This run uses the ASAP7 PDK with modified .lib files. The gates' delay, capacitance and power values were changed, so the results differ from those of the original ASAP7. The other PDK files (.lef, .gds, wire RC) are unchanged.

<file path="src/rtl/qc_arbiter.sv">
// qc_arbiter -- round-robin feeder arbiter for a single inspection cell.
//
// Two feeder conveyors (A, B) compete for one inspection cell. A piece is
// fed, inspected, driven out, and the exit sensor must clear before the
// next piece is admitted. Pass/reject totals are kept in saturating
// 8-bit counters.
//
// Ports:
//   CLK            rising-edge clock
//   RST            synchronous active-high reset
//   REQA/REQB      piece waiting at feeder A / B
//   DCE/DCS        piece at cell entry / cell exit
//   POK/PNOK       inspection verdict (POK wins when both are high)
//   MA/MB/Ms       feeder A, feeder B and exit motors
//   GA/GB          grant indicators (one-hot or idle)
//   Lok/Lnok       result lamps
//   OKCNT/NOKCNT   saturating pass/reject counters
//   FAULT          watchdog fault flag
//
// Optional feature: define QC_ARBITER_TIMEOUT_EN to add a watchdog that
// moves the FSM to a latched FAULT state when FEED, INSPECT or EXIT lasts
// TMO cycles. Without it, FAULT is tied to 0 and the FSM waits forever.
// All outputs come straight from flops.

module qc_arbiter #(
    parameter logic [15:0] TMO = 16'd1000
) (
    input  logic       CLK,
    input  logic       RST,
    input  logic       REQA,
    input  logic       REQB,
    input  logic       DCE,
    input  logic       POK,
    input  logic       PNOK,
    input  logic       DCS,
    output logic       MA,
    output logic       MB,
    output logic       Ms,
    output logic       GA,
    output logic       GB,
    output logic       Lok,
    output logic       Lnok,
    output logic [7:0] OKCNT,
    output logic [7:0] NOKCNT,
    output logic       FAULT
);

    typedef enum logic [2:0] {
        S_IDLE    = 3'd0,
        S_FEED    = 3'd1,
        S_INSPECT = 3'd2,
        S_EXIT    = 3'd3,
        S_CLEAR   = 3'd4
`ifdef QC_ARBITER_TIMEOUT_EN
        ,S_FAULT  = 3'd5
`endif
    } state_t;

    state_t     state, state_n;
    logic       ga, gb, ma, mb, ms, lok, lnok, flt;
    logic       ga_n, gb_n, ma_n, mb_n, ms_n, lok_n, lnok_n, flt_n;
    logic [7:0] okcnt, nokcnt, okcnt_n, nokcnt_n;
    // Last-served feeder: 0 = A, 1 = B. Reset to B so A wins the first tie.
    logic       last_b, last_b_n;
    logic       pick_a;

`ifdef QC_ARBITER_TIMEOUT_EN
    logic [15:0] wdog, wdog_n;
    logic        timed;
    logic        tmo_hit;
`else
    logic        unused_tmo;
    assign unused_tmo = ^TMO;
`endif

    // A wins when it is the only requester, or on a tie when B went last.
    assign pick_a = REQA && (!REQB || last_b);

    always_comb begin
        state_n  = state;
        ga_n     = ga;
        gb_n     = gb;
        ma_n     = ma;
        mb_n     = mb;
        ms_n     = ms;
        lok_n    = lok;
        lnok_n   = lnok;
        flt_n    = flt;
        okcnt_n  = okcnt;
        nokcnt_n = nokcnt;
        last_b_n = last_b;

        case (state)
            S_IDLE: begin
                if (REQA || REQB) begin
                    state_n = S_FEED;
                    ga_n    = pick_a;
                    ma_n    = pick_a;
                    gb_n    = !pick_a;
                    mb_n    = !pick_a;
                end
            end
            S_FEED: begin
                if (DCE) begin
                    state_n = S_INSPECT;
                    ma_n    = 1'b0;
                    mb_n    = 1'b0;
                end
            end
            S_INSPECT: begin
                if (POK) begin
                    state_n = S_EXIT;
                    lok_n   = 1'b1;
                    ms_n    = 1'b1;
                    if (okcnt != 8'hFF) okcnt_n = okcnt + 8'd1;
                end else if (PNOK) begin
                    state_n = S_EXIT;
                    lnok_n  = 1'b1;
                    ms_n    = 1'b1;
                    if (nokcnt != 8'hFF) nokcnt_n = nokcnt + 8'd1;
                end
            end
            S_EXIT: begin
                if (DCS) begin
                    state_n = S_CLEAR;
                    ms_n    = 1'b0;
                end
            end
            S_CLEAR: begin
                // Piece must fully leave the exit sensor before re-arming.
                if (!DCS) begin
                    state_n  = S_IDLE;
                    lok_n    = 1'b0;
                    lnok_n   = 1'b0;
                    ga_n     = 1'b0;
                    gb_n     = 1'b0;
                    last_b_n = gb;
                end
            end
`ifdef QC_ARBITER_TIMEOUT_EN
            S_FAULT: begin
                // Latched until reset; hold grants, lamps and counters.
                ma_n  = 1'b0;
                mb_n  = 1'b0;
                ms_n  = 1'b0;
                flt_n = 1'b1;
            end
`endif
            default: begin
                state_n  = S_IDLE;
                ga_n     = 1'b0;
                gb_n     = 1'b0;
                ma_n     = 1'b0;
                mb_n     = 1'b0;
                ms_n     = 1'b0;
                lok_n    = 1'b0;
                lnok_n   = 1'b0;
                flt_n    = 1'b0;
                okcnt_n  = 8'd0;
                nokcnt_n = 8'd0;
            end
        endcase

`ifdef QC_ARBITER_TIMEOUT_EN
        // Timeout overrides any same-cycle normal transition.
        if (tmo_hit) begin
            state_n  = S_FAULT;
            ma_n     = 1'b0;
            mb_n     = 1'b0;
            ms_n     = 1'b0;
            flt_n    = 1'b1;
            ga_n     = ga;
            gb_n     = gb;
            lok_n    = lok;
            lnok_n   = lnok;
            okcnt_n  = okcnt;
            nokcnt_n = nokcnt;
            last_b_n = last_b;
        end
`endif
    end

`ifdef QC_ARBITER_TIMEOUT_EN
    assign timed   = (state == S_FEED) || (state == S_INSPECT) || (state == S_EXIT);
    assign tmo_hit = timed && (wdog == TMO - 16'd1);

    always_comb begin
        wdog_n = 16'd0;
        if (timed && (state_n == state)) wdog_n = wdog + 16'd1;
    end

    always_ff @(posedge CLK) begin
        if (RST) wdog <= 16'd0;
        else     wdog <= wdog_n;
    end
`endif

    always_ff @(posedge CLK) begin
        if (RST) begin
            state  <= S_IDLE;
            ga     <= 1'b0;
            gb     <= 1'b0;
            ma     <= 1'b0;
            mb     <= 1'b0;
            ms     <= 1'b0;
            lok    <= 1'b0;
            lnok   <= 1'b0;
            flt    <= 1'b0;
            okcnt  <= 8'd0;
            nokcnt <= 8'd0;
            last_b <= 1'b1;
        end else begin
            state  <= state_n;
            ga     <= ga_n;
            gb     <= gb_n;
            ma     <= ma_n;
            mb     <= mb_n;
            ms     <= ms_n;
            lok    <= lok_n;
            lnok   <= lnok_n;
            flt    <= flt_n;
            okcnt  <= okcnt_n;
            nokcnt <= nokcnt_n;
            last_b <= last_b_n;
        end
    end

    assign GA     = ga;
    assign GB     = gb;
    assign MA     = ma;
    assign MB     = mb;
    assign Ms     = ms;
    assign Lok    = lok;
    assign Lnok   = lnok;
    assign FAULT  = flt;
    assign OKCNT  = okcnt;
    assign NOKCNT = nokcnt;

endmodule
</file>
<file path="config.mk">
export PLATFORM = asap7
export DESIGN_NAME = qc_arbiter
export DESIGN_NICKNAME = d
export VERILOG_FILES = /design/src/rtl/qc_arbiter.sv
export SDC_FILE = /design/constraint.sdc
export NUM_CORES = 1
export LEC_CHECK = 0
export BUFFER_PORTS_ARGS = -buffer_cell BUFx2_ASAP7_75t_R
export CORE_MARGIN = 0.5
export CORE_UTILIZATION = 51
export CORNER = WC
export CTS_BUF_LIST = BUFx8_ASAP7_75t_R BUFx16f_ASAP7_75t_R
export CTS_CLUSTER_DIAMETER = 20
export DETAILED_ROUTE_END_ITERATION = 12
export PLACE_DENSITY = 0.78
export SLEW_MARGIN = 20
export SYNTH_ARGS = -nofsm -noshare
export SYNTH_HDL_FRONTEND = slang
export SYNTH_SLANG_ARGS = --single-unit
export WC_NLDM_LIB_FILES = /design/modified/asap7sc7p5t_AO_RVT_SS_nldm_211120.lib /design/modified/asap7sc7p5t_INVBUF_RVT_SS_nldm_220122.lib /design/modified/asap7sc7p5t_OA_RVT_SS_nldm_211120.lib /design/modified/asap7sc7p5t_SIMPLE_RVT_SS_nldm_211120.lib /design/modified/asap7sc7p5t_SEQ_RVT_SS_nldm_220123.lib
</file>
<file path="constraint.sdc">
# times in ps, capacitances in fF
create_clock -name CLK -period 580 [get_ports CLK]
set_input_delay 87 -clock CLK [delete_from_list [all_inputs] [get_ports CLK]]
set_output_delay 87 -clock CLK [all_outputs]
set_load 2 [all_outputs]
</file>
<file path="asap7_excerpts/config.mk">
# Some lines of asap7/config.mk
# The design's config.mk overrides what is set with ?=.
export DONT_USE_CELLS          = *x1p*_ASAP7* *xp*_ASAP7*
export DONT_USE_CELLS          += SDF* ICG*
export IO_PLACER_H             ?= M4
export IO_PLACER_V             ?= M5
export PLACE_DENSITY ?= 0.60
export MIN_ROUTING_LAYER       ?= M2
export MIN_CLK_ROUTING_LAYER   ?= M4
export MAX_ROUTING_LAYER       ?= M7
</file>
<file path="asap7_excerpts/tech.lef">
# Some lines of asap7/lef/asap7_tech_1x_201209.lef
LAYER M1
  TYPE ROUTING ;
  DIRECTION VERTICAL ;
  PITCH 0.036 ;
  WIDTH 0.018 ;
END M1
LAYER M2
  TYPE ROUTING ;
  DIRECTION HORIZONTAL ;
  WIDTH 0.018 ;
  PITCH 0.045 0.036 ;
END M2
LAYER M3
  TYPE ROUTING ;
  DIRECTION VERTICAL ;
  PITCH 0.036 ;
  WIDTH 0.018 ;
END M3
LAYER M4
  TYPE ROUTING ;
  DIRECTION HORIZONTAL ;
  PITCH 0.048 ;
  WIDTH 0.024 ;
END M4
LAYER M5
  TYPE ROUTING ;
  DIRECTION VERTICAL ;
  PITCH 0.048 ;
  WIDTH 0.024 ;
END M5
LAYER M6
  TYPE ROUTING ;
  DIRECTION HORIZONTAL ;
  PITCH 0.064 ;
  WIDTH 0.032 ;
END M6
LAYER M7
  TYPE ROUTING ;
  DIRECTION VERTICAL ;
  PITCH 0.064 ;
  WIDTH 0.032 ;
  TYPE ROUTING ;
  DIRECTION VERTICAL ;
END M7
# Some lines of asap7/lef/asap7sc7p5t_28_R_1x_220121a.lef
SITE asap7sc7p5t
  CLASS CORE ;
  SIZE 0.054 BY 0.270 ;
END asap7sc7p5t
</file>
<file path="asap7_excerpts/setRC.tcl">
# Some lines of asap7/setRC.tcl
# Resistance in kohm and capacitance in fF, per um of wire. Final timing uses extracted values instead.
set_layer_rc -layer M2 -resistance 4.62311E-02 -capacitance 1.84542E-01
set_layer_rc -layer M3 -resistance 3.63251E-02 -capacitance 1.53955E-01
set_layer_rc -layer M4 -resistance 2.03083E-02 -capacitance 1.89434E-01
set_layer_rc -layer M5 -resistance 1.93005E-02 -capacitance 1.71593E-01
set_layer_rc -layer M6 -resistance 1.18619E-02 -capacitance 1.76146E-01
set_layer_rc -layer M7 -resistance 1.25311E-02 -capacitance 1.47030E-01
set_wire_rc -signal -resistance 3.23151E-02 -capacitance 1.73323E-01
set_wire_rc -clock -resistance 5.13971E-02 -capacitance 1.44549E-01
</file>
<file path="asap7_excerpts/modified/cells.lib">
/* modified .lib: these are not the original PDK's values */
/* Excerpt of the modified library that the flow read. Cells: for some kinds of gate, the type with
   the most instances after synthesis of the first run. It also covers part of the worst setup path
   after synthesis of the first run. Delay tables are given for some arcs of that path, cut to the
   rows and columns near its slews and loads. Where several tables fit an arc's edges, the slowest
   sets its delay; tables that set no delay on this path are left out. The other tables are samples,
   cut to their first index points. All files have the units and conditions of the first. Other
   cells, attributes and tables are omitted. */
/* /design/modified/asap7sc7p5t_AO_RVT_SS_nldm_211120.lib (modified) */
library (asap7sc7p5t_AO_RVT_SS_nldm_211120) {
  delay_model : table_lookup;
  capacitive_load_unit (1,ff);
  leakage_power_unit : "1pW";
  time_unit : "1ps";
  voltage_unit : "1V";
  nom_voltage : 0.63;
  lu_table_template (delay_template_7x7_x1) {
    variable_1 : input_net_transition;
    variable_2 : total_output_net_capacitance;
  }
  power_lut_template (power_template_7x7_x1) {
    variable_1 : input_transition_time;
    variable_2 : total_output_net_capacitance;
  }
  cell (AO21x1_ASAP7_75t_R) {
    area : 0.08748;
    leakage_power () {
      value : 989.253;
    }
    pin (Y) {
      direction : output;
      function : "(A1 * A2) + (B)";
      max_capacitance : 46.08;
      timing () {
        related_pin : "B";
        timing_sense : positive_unate;
        timing_type : combinational;
        when : "(!A1 * A2)";
        cell_rise (delay_template_7x7_x1) {
          index_1 ("20, 40, 80");
          index_2 ("0.72, 1.44");
          values ( \
            "34.755, 41.5983", \
            "42.6408, 49.5812", \
            "53.6778, 60.7166" \
          );
        }
      }
      internal_power () {
        related_pin : "B";
        when : "(!A1 * !A2)";
        rise_power (power_template_7x7_x1) {
          index_1 ("5, 10, 20");
          index_2 ("0.72, 1.44");
          values ( \
            "0.0833931, 0.0861288", \
            "0.0809775, 0.083819", \
            "0.0765361, 0.0790503" \
          );
        }
      }
    }
    pin (A1) {
      direction : input;
      capacitance : 0.529941;
      rise_capacitance : 0.529941;
      fall_capacitance : 0.522272;
    }
    pin (A2) {
      direction : input;
      capacitance : 0.5441;
      rise_capacitance : 0.543854;
      fall_capacitance : 0.5441;
    }
    pin (B) {
      direction : input;
      capacitance : 0.545015;
      rise_capacitance : 0.541101;
      fall_capacitance : 0.545015;
    }
  }
  cell (AO32x1_ASAP7_75t_R) {
    area : 0.11664;
    pin (Y) {
      direction : output;
      function : "(A1 * A2 * A3) + (B1 * B2)";
      max_capacitance : 46.08;
      timing () {
        related_pin : "A3";
        timing_sense : positive_unate;
        timing_type : combinational;
        when : "(A1 * A2 * B1 * !B2)";
        cell_rise (delay_template_7x7_x1) {
          index_1 ("20, 40, 80");
          index_2 ("0.72, 1.44");
          values ( \
            "51.0529, 59.2599", \
            "56.3286, 64.5498", \
            "64.873, 73.3193" \
          );
        }
      }
    }
    pin (A1) {
      direction : input;
      capacitance : 0.480987;
      rise_capacitance : 0.478029;
      fall_capacitance : 0.480987;
    }
    pin (A2) {
      direction : input;
      capacitance : 0.39434;
      rise_capacitance : 0.39434;
      fall_capacitance : 0.391577;
    }
    pin (A3) {
      direction : input;
      capacitance : 0.444089;
      rise_capacitance : 0.444089;
      fall_capacitance : 0.440154;
    }
    pin (B1) {
      direction : input;
      capacitance : 0.427854;
      rise_capacitance : 0.427854;
      fall_capacitance : 0.427612;
    }
    pin (B2) {
      direction : input;
      capacitance : 0.384287;
      rise_capacitance : 0.384287;
      fall_capacitance : 0.379971;
    }
  }
}
/* /design/modified/asap7sc7p5t_INVBUF_RVT_SS_nldm_220122.lib (modified) */
library (asap7sc7p5t_INVBUF_RVT_SS_nldm_211120) {
  lu_table_template (delay_template_7x7_x1) {
    variable_1 : input_net_transition;
    variable_2 : total_output_net_capacitance;
  }
  power_lut_template (power_template_7x7_x1) {
    variable_1 : input_transition_time;
    variable_2 : total_output_net_capacitance;
  }
  cell (BUFx2_ASAP7_75t_R) {
    area : 0.0729;
    leakage_power () {
      value : 1074.96;
    }
    pin (Y) {
      direction : output;
      function : "A";
      max_capacitance : 92.16;
      timing () {
        related_pin : "A";
        timing_sense : positive_unate;
        timing_type : combinational;
        cell_rise (delay_template_7x7_x1) {
          index_1 ("10, 20, 40");
          index_2 ("1.44, 2.88");
          values ( \
            "36.2998, 43.6433", \
            "41.2579, 48.5352", \
            "50.6488, 57.9543" \
          );
        }
      }
    }
    pin (A) {
      direction : input;
      capacitance : 0.562215;
      rise_capacitance : 0.562215;
      fall_capacitance : 0.562076;
    }
  }
  cell (INVx1_ASAP7_75t_R) {
    area : 0.04374;
    leakage_power () {
      value : 742.516;
    }
    pin (Y) {
      direction : output;
      function : "!A";
      max_capacitance : 46.08;
      timing () {
        related_pin : "A";
        timing_sense : negative_unate;
        timing_type : combinational;
        cell_rise (delay_template_7x7_x1) {
          index_1 ("5, 10, 20");
          index_2 ("0.72, 1.44");
          values ( \
            "11.6252, 17.1093", \
            "13.6954, 19.2174", \
            "17.7957, 23.4337" \
          );
        }
      }
      internal_power () {
        related_pin : "A";
        rise_power (power_template_7x7_x1) {
          index_1 ("5, 10, 20");
          index_2 ("0.72, 1.44, 2.88");
          values ( \
            "0.0661561, 0.0671774, 0.0679034", \
            "0.0642649, 0.0657206, 0.0665764", \
            "0.062098, 0.0631044, 0.0641769" \
          );
        }
      }
    }
    pin (A) {
      direction : input;
      capacitance : 0.601917;
      rise_capacitance : 0.601917;
      fall_capacitance : 0.601236;
    }
  }
}
/* /design/modified/asap7sc7p5t_OA_RVT_SS_nldm_211120.lib (modified) */
library (asap7sc7p5t_OA_RVT_SS_nldm_211120) {
  lu_table_template (delay_template_7x7_x1) {
    variable_1 : input_net_transition;
    variable_2 : total_output_net_capacitance;
  }
  cell (OA211x2_ASAP7_75t_R) {
    area : 0.11664;
    leakage_power () {
      value : 1077.47;
    }
    pin (Y) {
      direction : output;
      function : "(A1 * B * C) + (A2 * B * C)";
      max_capacitance : 92.16;
      timing () {
        related_pin : "A1";
        timing_sense : positive_unate;
        timing_type : combinational;
        cell_rise (delay_template_7x7_x1) {
          index_1 ("5, 10");
          index_2 ("1.44, 2.88, 5.76");
          values ( \
            "41.6173, 48.7942, 60.8079", \
            "43.1435, 50.3029, 62.3311" \
          );
        }
      }
    }
    pin (A1) {
      direction : input;
      capacitance : 0.543022;
      rise_capacitance : 0.540065;
      fall_capacitance : 0.543022;
    }
    pin (A2) {
      direction : input;
      capacitance : 0.577684;
      rise_capacitance : 0.577684;
      fall_capacitance : 0.577144;
    }
    pin (B) {
      direction : input;
      capacitance : 0.43793;
      rise_capacitance : 0.43793;
      fall_capacitance : 0.431922;
    }
    pin (C) {
      direction : input;
      capacitance : 0.450187;
      rise_capacitance : 0.450187;
      fall_capacitance : 0.441923;
    }
  }
}
/* /design/modified/asap7sc7p5t_SIMPLE_RVT_SS_nldm_211120.lib (modified) */
library (asap7sc7p5t_SIMPLE_RVT_SS_nldm_211120) {
  lu_table_template (delay_template_7x7_x1) {
    variable_1 : input_net_transition;
    variable_2 : total_output_net_capacitance;
  }
  cell (AND2x2_ASAP7_75t_R) {
    area : 0.08748;
    leakage_power () {
      value : 1129.23;
    }
    pin (Y) {
      direction : output;
      function : "(A * B)";
      max_capacitance : 92.16;
      timing () {
        related_pin : "A";
        timing_sense : positive_unate;
        timing_type : combinational;
        cell_rise (delay_template_7x7_x1) {
          index_1 ("5, 10, 20");
          index_2 ("1.44, 2.88");
          values ( \
            "30.3148, 36.3933", \
            "31.8425, 37.9179", \
            "34.6488, 40.7054" \
          );
        }
      }
    }
    pin (A) {
      direction : input;
      capacitance : 0.451971;
      rise_capacitance : 0.451971;
      fall_capacitance : 0.441526;
    }
    pin (B) {
      direction : input;
      capacitance : 0.495292;
      rise_capacitance : 0.494787;
      fall_capacitance : 0.495292;
    }
  }
  cell (NAND2x1_ASAP7_75t_R) {
    area : 0.08748;
    leakage_power () {
      value : 958.706;
    }
    pin (Y) {
      direction : output;
      function : "(!A) + (!B)";
      max_capacitance : 46.08;
      timing () {
        related_pin : "A";
        timing_sense : negative_unate;
        timing_type : combinational;
        cell_rise (delay_template_7x7_x1) {
          index_1 ("5, 10");
          index_2 ("0.72, 1.44");
          values ( \
            "19.4741, 25.6491", \
            "21.6132, 27.8412" \
          );
        }
      }
    }
    pin (A) {
      direction : input;
      capacitance : 0.850907;
      rise_capacitance : 0.850907;
      fall_capacitance : 0.821026;
    }
    pin (B) {
      direction : input;
      capacitance : 0.850488;
      rise_capacitance : 0.850404;
      fall_capacitance : 0.850488;
    }
  }
  cell (NOR2x1_ASAP7_75t_R) {
    area : 0.08748;
    leakage_power () {
      value : 1095.55;
    }
    pin (Y) {
      direction : output;
      function : "(!A * !B)";
      max_capacitance : 46.08;
    }
    pin (A) {
      direction : input;
      capacitance : 0.799174;
      rise_capacitance : 0.776128;
      fall_capacitance : 0.799174;
    }
    pin (B) {
      direction : input;
      capacitance : 0.812306;
      rise_capacitance : 0.812306;
      fall_capacitance : 0.810841;
    }
  }
  cell (NOR3x2_ASAP7_75t_R) {
    area : 0.2916;
    pin (Y) {
      direction : output;
      function : "(!A * !B * !C)";
      max_capacitance : 92.16;
      timing () {
        related_pin : "C";
        timing_sense : negative_unate;
        timing_type : combinational;
        cell_rise (delay_template_7x7_x1) {
          index_1 ("40, 80");
          index_2 ("1.44, 2.88, 5.76");
          values ( \
            "37.8002, 45.4176, 59.4603", \
            "43.665, 52.6053, 68.5936" \
          );
        }
      }
    }
    pin (A) {
      direction : input;
      capacitance : 2.12792;
      rise_capacitance : 2.12792;
      fall_capacitance : 2.12131;
    }
    pin (B) {
      direction : input;
      capacitance : 2.07127;
      rise_capacitance : 2.01536;
      fall_capacitance : 2.07127;
    }
    pin (C) {
      direction : input;
      capacitance : 1.90418;
      rise_capacitance : 1.83134;
      fall_capacitance : 1.90418;
    }
  }
  cell (OR3x1_ASAP7_75t_R) {
    area : 0.08748;
    leakage_power () {
      value : 672.974;
    }
    pin (Y) {
      direction : output;
      function : "(A) + (B) + (C)";
      max_capacitance : 46.08;
    }
    pin (A) {
      direction : input;
      capacitance : 0.538195;
      rise_capacitance : 0.538195;
      fall_capacitance : 0.53747;
    }
    pin (B) {
      direction : input;
      capacitance : 0.500685;
      rise_capacitance : 0.494223;
      fall_capacitance : 0.500685;
    }
    pin (C) {
      direction : input;
      capacitance : 0.501196;
      rise_capacitance : 0.49244;
      fall_capacitance : 0.501196;
    }
  }
  cell (OR5x2_ASAP7_75t_R) {
    area : 0.13122;
    pin (Y) {
      direction : output;
      function : "(A) + (B) + (C) + (D) + (E)";
      max_capacitance : 92.16;
      timing () {
        related_pin : "C";
        timing_sense : positive_unate;
        timing_type : combinational;
        cell_fall (delay_template_7x7_x1) {
          index_1 ("20, 40, 80");
          index_2 ("2.88, 5.76, 11.52");
          values ( \
            "154.645, 175.342, 207.873", \
            "160.239, 180.9, 213.356", \
            "171.059, 191.627, 224.016" \
          );
        }
      }
    }
    pin (A) {
      direction : input;
      capacitance : 0.47273;
      rise_capacitance : 0.47273;
      fall_capacitance : 0.465854;
    }
    pin (B) {
      direction : input;
      capacitance : 0.423432;
      rise_capacitance : 0.419932;
      fall_capacitance : 0.423432;
    }
    pin (C) {
      direction : input;
      capacitance : 0.421813;
      rise_capacitance : 0.416338;
      fall_capacitance : 0.421813;
    }
    pin (D) {
      direction : input;
      capacitance : 0.42411;
      rise_capacitance : 0.41675;
      fall_capacitance : 0.42411;
    }
    pin (E) {
      direction : input;
      capacitance : 0.461111;
      rise_capacitance : 0.451426;
      fall_capacitance : 0.461111;
    }
  }
  cell (TIELOx1_ASAP7_75t_R) {
    area : 0.04374;
    leakage_power () {
      value : 1.89482;
    }
    pin (L) {
      direction : output;
      function : "0";
    }
  }
  cell (XNOR2x1_ASAP7_75t_R) {
    area : 0.17496;
    leakage_power () {
      value : 1761.52;
    }
    pin (Y) {
      direction : output;
      function : "(A * B) + (!A * !B)";
      max_capacitance : 46.08;
      timing () {
        related_pin : "A";
        timing_sense : positive_unate;
        timing_type : combinational;
        when : "B";
        cell_rise (delay_template_7x7_x1) {
          index_1 ("5, 10");
          index_2 ("0.72, 1.44");
          values ( \
            "41.4031, 46.3919", \
            "43.5078, 48.3807" \
          );
        }
      }
    }
    pin (A) {
      direction : input;
      capacitance : 1.07269;
      rise_capacitance : 1.06349;
      fall_capacitance : 1.07269;
    }
    pin (B) {
      direction : input;
      capacitance : 1.07948;
      rise_capacitance : 1.07504;
      fall_capacitance : 1.07948;
    }
  }
}
/* /design/modified/asap7sc7p5t_SEQ_RVT_SS_nldm_220123.lib (modified) */
library (asap7sc7p5t_SEQ_RVT_SS_nldm_220123) {
  lu_table_template (delay_template_7x7) {
    variable_1 : input_net_transition;
    variable_2 : total_output_net_capacitance;
  }
  power_lut_template (passive_power_template_7x1) {
    variable_1 : input_transition_time;
  }
  cell (DFFHQNx1_ASAP7_75t_R) {
    area : 0.2916;
    leakage_power () {
      value : 1511.16;
    }
    pin (QN) {
      direction : output;
      function : "IQN";
      max_capacitance : 46.08;
      timing () {
        related_pin : "CLK";
        timing_sense : non_unate;
        timing_type : rising_edge;
        cell_fall (delay_template_7x7) {
          index_1 ("5, 10");
          index_2 ("1.44, 2.88, 5.76");
          values ( \
            "75.7065, 88.5228, 107.182", \
            "77.4789, 90.3081, 108.972" \
          );
        }
      }
    }
    pin (CLK) {
      direction : input;
      capacitance : 0.522566;
      rise_capacitance : 0.522483;
      fall_capacitance : 0.522566;
      internal_power () {
        when : "(!D * !QN)";
        fall_power (passive_power_template_7x1) {
          index_1 ("5, 10, 20");
          values ( \
            "0.410685, 0.408771, 0.405043" \
          );
        }
      }
    }
    pin (D) {
      direction : input;
      capacitance : 0.613929;
      rise_capacitance : 0.613929;
      fall_capacitance : 0.606829;
    }
    ff (IQN,IQNN) {
      clocked_on : "CLK";
      next_state : "!D";
    }
  }
}
</file>
# results with the modified .lib
# [Cells and area after synthesis of the first run, for the excerpt's cell types]
[synth_cells_by_type] cell="INVx1" n=33 total_area_um2=1.443
[synth_cells_by_type] cell="DFFHQNx1" n=27 total_area_um2=7.873
[synth_cells_by_type] cell="AO21x1" n=15 total_area_um2=1.312
[synth_cells_by_type] cell="NAND2x1" n=15 total_area_um2=1.312
[synth_cells_by_type] cell="OR3x1" n=13 total_area_um2=1.137
[synth_cells_by_type] cell="BUFx2" n=13 total_area_um2=0.948
[synth_cells_by_type] cell="AND2x2" n=8 total_area_um2=0.700
[synth_cells_by_type] cell="OA211x2" n=6 total_area_um2=0.700
[synth_cells_by_type] cell="NOR2x1" n=6 total_area_um2=0.525
[synth_cells_by_type] cell="AO32x1" n=5 total_area_um2=0.583
[synth_cells_by_type] cell="NOR3x2" n=1 total_area_um2=0.292
[synth_cells_by_type] cell="XNOR2x1" n=1 total_area_um2=0.175
[synth_cells_by_type] cell="OR5x2" n=1 total_area_um2=0.131
[synth_cells_by_type] cell="TIELOx1" n=1 total_area_um2=0.044
[synth_cells_by_type] cell="types not in the excerpt (17)" n=54 total_area_um2=6.109
[synth_cells_by_type] cell="total" n=199 total_area_um2=23.284

# [Slew, load and delay along the worst setup path after synthesis of the first run]
# No wires, ideal clock.
[synth_launch] path_kind="reg2reg" launch_clk_at_ps=0.0
[synth_arcs] cell="DFFHQNx1" pins="CLK to QN" edges="rise to fall" in_slew_ps=0.0 fanout=4 output_load_fF=2.32 arc_delay_ps=81.8 out_arrival_ps=81.8
[synth_arcs] cell="OR5x2" pins="C to Y" edges="fall to fall" in_slew_ps=48.2 fanout=5 output_load_fF=4.07 arc_delay_ps=171.0 out_arrival_ps=252.7
[synth_arcs] cell="NOR3x2" pins="C to Y" edges="fall to rise" in_slew_ps=78.2 fanout=3 output_load_fF=2.26 arc_delay_ps=48.5 out_arrival_ps=301.2
[synth_arcs] cell="AO221x2" pins="B1 to Y" edges="rise to rise" in_slew_ps=60.8 fanout=7 output_load_fF=3.88 arc_delay_ps=95.8 out_arrival_ps=397.0
[synth_arcs] cell="AO21x1" pins="B to Y" edges="rise to rise" in_slew_ps=57.1 fanout=1 output_load_fF=0.44 arc_delay_ps=44.7 out_arrival_ps=441.7
[synth_arcs] cell="AO32x1" pins="A3 to Y" edges="rise to rise" in_slew_ps=23.2 fanout=1 output_load_fF=0.56 arc_delay_ps=50.1 out_arrival_ps=491.8
[synth_arcs] cell="BUFx2" pins="A to Y" edges="rise to rise" in_slew_ps=29.5 fanout=1 output_load_fF=0.61 arc_delay_ps=41.5 out_arrival_ps=533.3
[synth_path_end] arrival_ps=533.3 required_time_ps=551.6 slack_ps=18.3

# results with the modified .lib
==> results of run 1 <==
## critical path, cell delays in order, from the launching register on
cell      delay, ps
DFFHQNx1         98
OR5x2           176
NOR3x2           52
AO221x2         104
AO21x1           49
AO32x1           55
## metal layers
metal | GRT usage, % | share of wire, % | vias up
M1 | - | - | 733
M2 | 20.68 | 43 | 952
M3 | 16.86 | 47 | 84
M4 | 1.628 | 6.7 | 21
M5 | 2.598 | 3.9 | 0
M6 | 0 | 0 | 0
M7 | 0 | 0 | -
## cell families (layout without fill, tap and decap cells)
family	after synthesis	after routing	share of synthesized area, %
buf+inv	46	74	10.27
other cells	1	1	0.1879
simple gates	70	70	28.49
flops	27	27	33.81
xor+xnor	1	1	0.7514
compound gates	54	54	26.49
## power by group
group          switching (mW)  internal [mW]
registers             0.00205         0.0420
logic                  0.0123        0.00913
clock network          0.0160         0.0146
total                  0.0304         0.0658
## through the flow
| stage | power [mW] | area, µm² |
|---|---|---|
| floorplan | 0.06314 | 23.28 |
| global placement | 0.06734 | 26.45 |
| detailed placement | 0.06746 | 26.45 |
| CTS | 0.09660 | 27.08 |
| global route | 0.09902 | 27.08 |
| finish | 0.09639 | 27.08 |
## cell usage after synthesis
library cell	number
INVx1	33
OAI21x1	4
OR4x2	1
AO22x1	3
AO221x1	1
OR4x1	3
AO32x1	5
AO31x2	1
OR2x2	7
OR3x2	1
AOI21x1	10
OA211x2	6
AND3x1	5
AOI211x1	2
NOR3x2	1
AO221x2	1
NOR2x1	6
TIELOx1	1
OA21x2	5
AO21x1	15
NAND2x1	15
DFFHQNx1	27
AND2x2	8
AND3x2	1
OR5x2	1
OAI22x1	1
XNOR2x1	1
BUFx2	13
OR5x1	3
AND4x1	5
OR3x1	13
## cell type report
cell class	instances	area, µm²	area share, %
Inverter	33	1.443	5.331
Multi-Input combinational cell	125	12.98	47.93
Tie cell	1	0.04374	0.1616
Sequential cell	27	7.873	29.08
Clock inverter	1	0.1021	0.3770
Timing Repair Buffer	37	2.712	10.02
Clock buffer	3	0.5249	1.939
Tap cell	48	1.400	5.170
## worst paths after layout
| kind | cells after the start | slack (ps) | startpoint | endpoint |
|---|---|---|---|---|
| worst max register to register | 5 | 26 | NOKCNT[2]$_SDFFE_PP0P_ | NOKCNT[5]$_SDFFE_PP0P_ |
| worst min register to register | 1 | 96 | OKCNT[7]$_SDFFE_PP0P_ | OKCNT[7]$_SDFFE_PP0P_ |
| worst max-delay path | 5 | 26 | NOKCNT[2]$_SDFFE_PP0P_ | NOKCNT[5]$_SDFFE_PP0P_ |
| worst min-delay path | 2 | 65 | RST | state[1]$_SDFFE_PP0P_ |
==> metrics, run 1 <==
run status finished, final reports clean; First DRT Iteration DRCs 9; total negative setup slack 0 ps; insertion delay to the later sink of the worst-skew pair 96 ps; Final Hold Violating Endpoints 0; core area 43.39 µm²; Nets 236; top post-synthesis cells by area DFFHQNx1, INVx1, AO21x1, NAND2x1, AOI21x1; Clock transition at path regs 42 ps; GRT overflow 0; leading cell type in the layout, fill and taps excluded BUFx2; Netlist Area Pre-Place 23.28 µm²; CTS Buffer Depth 2; Mapped Avg Cell Area 0.1170 µm²; layout cell share with drive strength beyond 1 32.60%; initial core utilization 53.66%; area leader, netlist DFFHQNx1; Post-CTS Setup Bufs 0; M4 Wirelength 26 µm; fmax 1.805 GHz; warnings from Yosys 1; Die Span Y 7.756 µm; WL final 387 µm; max_slew headroom 47.31%; num rows 24; pwr dens 3560 nW/µm²; pre-CTS setup slack 29.86 ps; Area growth, synth to finish 16.28%; post-CTS sizing 0; vias per cell 6.509; Setup Skew 4.779 ps; #FFs+latches synth 27; Root Driver BUFx8; TritonCTS clock tree built; Max FO, Critical Path 7; peak supply drop 0.001092 V; Pins Over Slew Limit 0; critical path class reg2reg; Cells after Synth 199; die area 60.16 µm²; Worst Hold Class in2reg; M2 WL 165 µm; DRC violations left 0; HPWL after DPL 305.2 µm; routed via count 1,790; final worst slack 26.02 ps; count of final setup violators 0; pin count of the biggest net entering global routing 17; I/O pin total 32; post-route clock period utilization 95.51%; antenna cells 0; die width 7.756 µm; Post-Layout Cell Count 275; commonest cells after routing, fill and taps aside BUFx2, INVx1, DFFHQNx1; H-tree Lvls 1; Synth top area share 33.81%; post-layout minimum cycle time 554.0 ps; GRT Total Usage 8.604%; CP required 659 ps; syn_nets 207; critical path arrival 633 ps; routability cong. 0.4806; leakage 207.3 nW; Slew @ Worst Pin 168.6 ps; First-pass DRT Iterations 3; startpoint types register; first-pass GRT wire length 672 µm; vias in the first global route 1,636; Fin Hold WS 64.52 ps; Util after Layout 62.40%; Critical Path End Type register; M3 wire length 180 µm; Seq/Total Area, Yosys 33.81%; Routed Antenna Nets 0; Max Cap Viol 0; number of I/O port buffers 30; Inst Count DP 271; CTS buffer count 3; drt wl/cell 1.407 µm; post-synth cell types 31; CTS Sinks 27; # hold bufs at CTS 0; Filler cells 261; RSZ-0062 raised after global routing false
Power figures use the tool's default switching activity.
==> run 2: changes to the inputs <==
- PLACE_DENSITY: 0.78 -> not set
- PLACE_DENSITY_LB_ADDON: not set -> 0.2
# results with the modified .lib
==> run 2 against run 1 <==
Against the previous run: hold slack worse by 2.8 ps; power is 0.64% lower; register-to-register slack hardly changed; sequential share of layout area hardly changed; worst setup slack worse by 0.61 ps; critical path depth stayed put.
==> metrics, run 2 (synthesis results as in run 1) <==
die width 7.756 µm (unchanged); post-CTS sizing 0 (unchanged); num rows 24 (unchanged); routability cong. 0.5005 (+4.1%); die area 60.16 µm² (unchanged); Util after Layout 62.30% (-0.10 points); WL final 433 µm (+12%); vias per cell 6.735 (+3.5%); max_slew headroom 40.66% (-6.6 points); critical path arrival 633 ps (about the same); Reg2Reg Setup Slack 25 ps (about the same); Routed Antenna Nets 0 (unchanged); Critical Path End Type register; Final Hold Violating Endpoints 0 (unchanged); insertion delay to the later sink of the worst-skew pair 96 ps (about the same); Inst Count DP 271 (unchanged); M4 Wirelength 37 µm (+42%); run status finished, final reports clean; vias in the first global route 1,700 (+3.9%); CTS Sinks 27 (unchanged); commonest cells after routing, fill and taps aside BUFx2, INVx1, DFFHQNx1; CTS buffer count 3 (unchanged); GRT overflow 0 (unchanged); leakage 206.0 nW (-0.63%); pwr dens 3543 nW/µm² (-0.48%); M2 WL 162 µm (-1.8%); worst r2r dst NOKCNT[1]$_SDFFE_PP0P_; Area growth, synth to finish 16.09%; CTS Buffer Depth 2 (unchanged); drt wl/cell 1.575 µm (+12%); GRT Total Usage 9.681% (+1.1 points); total negative setup slack 0 ps (unchanged); CP required 659 ps (about the same); Setup Skew 4.583 ps (-0.1960 ps); RR Startpoint NOKCNT[2]$_SDFFE_PP0P_; # hold bufs at CTS 0 (unchanged); M3 wire length 214 µm (+19%); I/O pin total 32 (unchanged); Post-Layout Cell Count 275 (unchanged); startpoint types register; antenna cells 0 (unchanged); layout cell share with drive strength beyond 1 32.60% (unchanged); First-pass DRT Iterations 2 (-1); Nets 236 (unchanged); Post-CTS Setup Bufs 0 (unchanged); Max Cap Viol 0 (unchanged); peak supply drop 0.001112 V (+1.8%); crit path to NOKCNT[1]$_SDFFE_PP0P_; Die Span Y 7.756 µm (unchanged); pin count of the biggest net entering global routing 16 (-1); critical path class reg2reg; Worst Hold Class in2reg; TritonCTS clock tree built; routed via count 1,852 (+3.5%); post-route clock period utilization 95.62% (+0.10 points); DRC violations left 0 (unchanged); core area 43.39 µm² (unchanged); leading cell type in the layout, fill and taps excluded BUFx2; pre-CTS setup slack 30.27 ps (+0.4075 ps); RSZ-0062 raised after global routing false; R2R depth 5 (unchanged); post-layout minimum cycle time 554.6 ps (+0.6062 ps); fmax 1.803 GHz (-0.11%); count of final setup violators 0 (unchanged); initial core utilization 53.66% (unchanged); first-pass GRT wire length 728 µm (+8.3%); Root Driver BUFx8; HPWL after DPL 339.7 µm (+11%); final worst slack 25.42 ps (-0.6062 ps); Slew @ Worst Pin 189.9 ps (+21.27 ps); H-tree Lvls 1 (unchanged); number of I/O port buffers 30 (unchanged); Pins Over Slew Limit 0 (unchanged); Clock transition at path regs 40 ps (-2 ps); CP startpoint NOKCNT[2]$_SDFFE_PP0P_; Max FO, Critical Path 7 (unchanged); First DRT Iteration DRCs 23 (+14)
==> run 2: worst max-delay path, stage by stage (launching register included) <==
cell      delay (ps)
DFFHQNx1         100
OR5x2            175
NOR3x2            51
AO221x2          104
AO21x1            51
AO32x1            53
==> run 2: worst min path at each step <==
stage	startpoint	end	cells after the start
after floorplan	OKCNT[7]$_SDFFE_PP0P_	OKCNT[7]$_SDFFE_PP0P_	1
after global placement	OKCNT[7]$_SDFFE_PP0P_	OKCNT[7]$_SDFFE_PP0P_	1
after detailed placement	OKCNT[7]$_SDFFE_PP0P_	OKCNT[7]$_SDFFE_PP0P_	1
after CTS	RST	OKCNT[0]$_SDFFE_PP0P_	2
after global routing	RST	state[1]$_SDFFE_PP0P_	2
final	RST	OKCNT[0]$_SDFFE_PP0P_	2
==> run 2: final cells by class <==
cell class / count / area (µm²)
well taps: 48 / 1.400
clock inverters: 1 / 0.07290
repair buffers: 37 / 2.697
inverters: 33 / 1.443
flip-flops and latches: 27 / 7.873
tie cells: 1 / 0.04374
fillers: 241 / 16.36
multi-input cells: 125 / 12.98
clock buffers: 3 / 0.5249
==> run 2: metrics by stage <==
stage | total power, mW | area (µm²) | hold slack (ps)
2_1_floorplan | 0.06314 | 23.28 | 89.73
3_3_place_gp | 0.06755 | 26.43 | 93.42
3_5_place_dp | 0.06788 | 26.43 | 94.74
4_1_cts | 0.09638 | 27.03 | 60.38
5_1_grt | 0.09864 | 27.03 | 68.12
6_report | 0.09577 | 27.03 | 61.67
==> run 2: report_power, final <==
group | switching (mW) | internal, mW | leakage, nW
sequential | 0.00214 | 0.0421 | 33.8
combinational | 0.0127 | 0.00925 | 165
clock | 0.0151 | 0.0144 | 6.76
total | 0.0299 | 0.0657 | 206
==> run 2: layer usage <==
layer | global-route usage (%) | share of wire, %
M2 | 21.74 | 37
M3 | 19.34 | 49
M4 | 1.911 | 8.5
M5 | 4.083 | 4.2
M6 | 0 | 0
M7 | 0 | 0
==> run 3: changes to the inputs <==
- CORE_ASPECT_RATIO: not set -> 1.2
- SETUP_SLACK_MARGIN: not set -> 5.0
- SLEW_MARGIN: 20 -> not set
# results with the modified .lib
==> run 3 against run 2 <==
Against the previous run: global-route usage fell by 0.34 points; combinational power barely moved; sequential share of layout area fell by 0.094 points; register-to-register slack barely moved; clock-buffer cell count did not move; clock power fell by 1%; power fell by 0.76%; hold slack improved by 7.9 ps; critical path type unchanged.
==> metrics, run 3 (synthesis results as in run 1) <==
run status finished, final reports clean; Clock transition at path regs 41 ps (about the same); die width 7.168 µm (-7.6%); Max FO, Critical Path 7 (unchanged); RSZ-0062 raised after global routing false; fmax 1.802 GHz (about the same); CTS Buffer Depth 2 (unchanged); vias per cell 6.479 (-3.8%); M2 WL 159 µm (-1.9%); Area growth, synth to finish 16.47%; First-pass DRT Iterations 3 (+1); DRC violations left 0 (unchanged); Routed Antenna Nets 0 (unchanged); pin count of the biggest net entering global routing 16 (unchanged); peak supply drop 0.001296 V (+16%); I/O pin total 32 (unchanged); Critical Path End Type register; routability cong. 0.5067 (+1.2%); highest metal used M5; TritonCTS clock tree built; Worst Hold Class in2reg; critical path class reg2reg; layout cell share with drive strength beyond 1 31.86% (-0.74 points); CTS buffer count 3 (unchanged); Max Cap Viol 0 (unchanged); H-tree Lvls 1 (unchanged); GRT Total Usage 9.345% (-0.34 points); Final Hold Violating Endpoints 0 (unchanged); total negative setup slack 0 ps (unchanged); Endpoint, Worst Hold OKCNT[0]$_SDFFE_PP0P_; initial core utilization 52.34% (-1.3 points); max_slew headroom 44.98% (+4.3 points); Die Span Y 8.402 µm (+8.3%); number of I/O port buffers 30 (unchanged); drt wl/cell 1.529 µm (-2.9%); WL final 428 µm (-1.2%); worst r2r dst NOKCNT[1]$_SDFFE_PP0P_; M3 wire length 228 µm (+6.5%); Sequential Power Share 46.4% (+0.2 points); leakage 204.9 nW (-0.49%); R2R depth 5 (unchanged); GRT overflow 0 (unchanged); die area 60.23 µm² (+0.12%); commonest cells after routing, fill and taps aside BUFx2, INVx1, DFFHQNx1; hold depth 2 (unchanged); clock power share 30.6% (-0.2 points); cell area after layout 27.12 µm² (+0.32%); post-layout minimum cycle time 555.1 ps (+0.5058 ps); num rows 27 (+13%); Worst Min Path Start RST; total power 95.04 µW (-0.76%); CTS Sinks 27 (unchanged); CP required 654 ps (-5 ps); leading cell type in the layout, fill and taps excluded BUFx2; insertion delay to the later sink of the worst-skew pair 96 ps (about the same); Pins Over Slew Limit 0 (unchanged); HPWL after DPL 327.5 µm (-3.6%); Root Driver BUFx8; switching power 29.55 µW (-1.1%); vias in the first global route 1,757 (+3.4%); RR Startpoint NOKCNT[2]$_SDFFE_PP0P_; antenna cells 0 (unchanged); Reg2Reg Setup Slack 25 ps (about the same); routed via count 1,814 (-2.1%); Logic pwr share 23.0% (about the same); Nets 235 (-0.42%); Slew @ Worst Pin 176.1 ps (-13.82 ps); post-route clock period utilization 95.70% (about the same); sw frac 31.09% (-0.11 points); startpoint types register; Post-CTS Setup Bufs 0 (unchanged); post-CTS sizing 0 (unchanged); count of final setup violators 0 (unchanged); first-pass GRT wire length 714 µm (-1.9%); core area 44.48 µm² (+2.5%); Pint 65.28 µW (-0.60%); pwr dens 3505 nW/µm² (-1.1%); # hold bufs at CTS 0 (unchanged); critical path arrival 629 ps (-4 ps); Filler cells 266 (+10%); dpl cell area 26.55 µm² (+0.44%); M4 Wirelength 26 µm (-30%); First DRT Iteration DRCs 27 (+17%); Setup Skew 4.739 ps (+0.1563 ps)
run 3: critical path, stage by stage, from the launching register on:
cell      delay, ps
DFFHQNx1         99
OR5x2           175
NOR3x2           52
AO221x2         103
AO21x1           49
AO32x1           54
run 3: power by group through the flow:
stage	Combinational [mW]	Sequential, mW	Clock, mW
global route	0.0230	0.0442	0.0301
detailed placement	0.0218	0.0458	0
finish	0.0219	0.0441	0.0291
floorplan	0.0180	0.0451	0
CTS	0.0219	0.0440	0.0292
global placement	0.0215	0.0457	0
run 3: worst max path at each step:
stage	startpoint	endpoint	depth (start not counted)
5_1_grt	NOKCNT[2]$_SDFFE_PP0P_	NOKCNT[1]$_SDFFE_PP0P_	5
3_3_place_gp	OKCNT[3]$_SDFFE_PP0P_	OKCNT[4]$_SDFFE_PP0P_	5
2_1_floorplan	NOKCNT[2]$_SDFFE_PP0P_	NOKCNT[5]$_SDFFE_PP0P_	6
4_1_cts	NOKCNT[2]$_SDFFE_PP0P_	NOKCNT[1]$_SDFFE_PP0P_	5
3_5_place_dp	OKCNT[1]$_SDFFE_PP0P_	OKCNT[4]$_SDFFE_PP0P_	5
6_report	NOKCNT[2]$_SDFFE_PP0P_	NOKCNT[1]$_SDFFE_PP0P_	5
run 3: layer usage:
| layer | vias up | GRT usage [%] |
|---|---|---|
| M7 | - | 0 |
| M6 | 0 | 0 |
| M5 | 0 | 3.386 |
| M4 | 17 | 1.984 |
| M3 | 101 | 20.74 |
| M2 | 965 | 18.87 |
| M1 | 731 | - |
run 3: area by class of cell:
cell class | count | area [µm²] | area share, %
clock buffers | 3 | 0.5249 | 1.935
clock inverters | 1 | 0.04374 | 0.1613
inverters | 33 | 1.443 | 5.323
multi-input cells | 125 | 12.98 | 47.85
flip-flops and latches | 27 | 7.873 | 29.03
well taps | 54 | 1.575 | 5.806
tie cells | 1 | 0.04374 | 0.1613
repair buffers | 36 | 2.639 | 9.731
run 3: through the flow:
step	std cells	utilization [%]	setup WS, ps	hold slack (ps)
6_report	280	60.96	24.91	69.59
5_1_grt	280	60.96	9.291	70.84
3_3_place_gp	276	59.69	37.39	95.03
3_5_place_dp	276	59.69	27.39	96.73
2_1_floorplan	199	-	18.29	89.73
4_1_cts	280	60.96	26.49	70.07
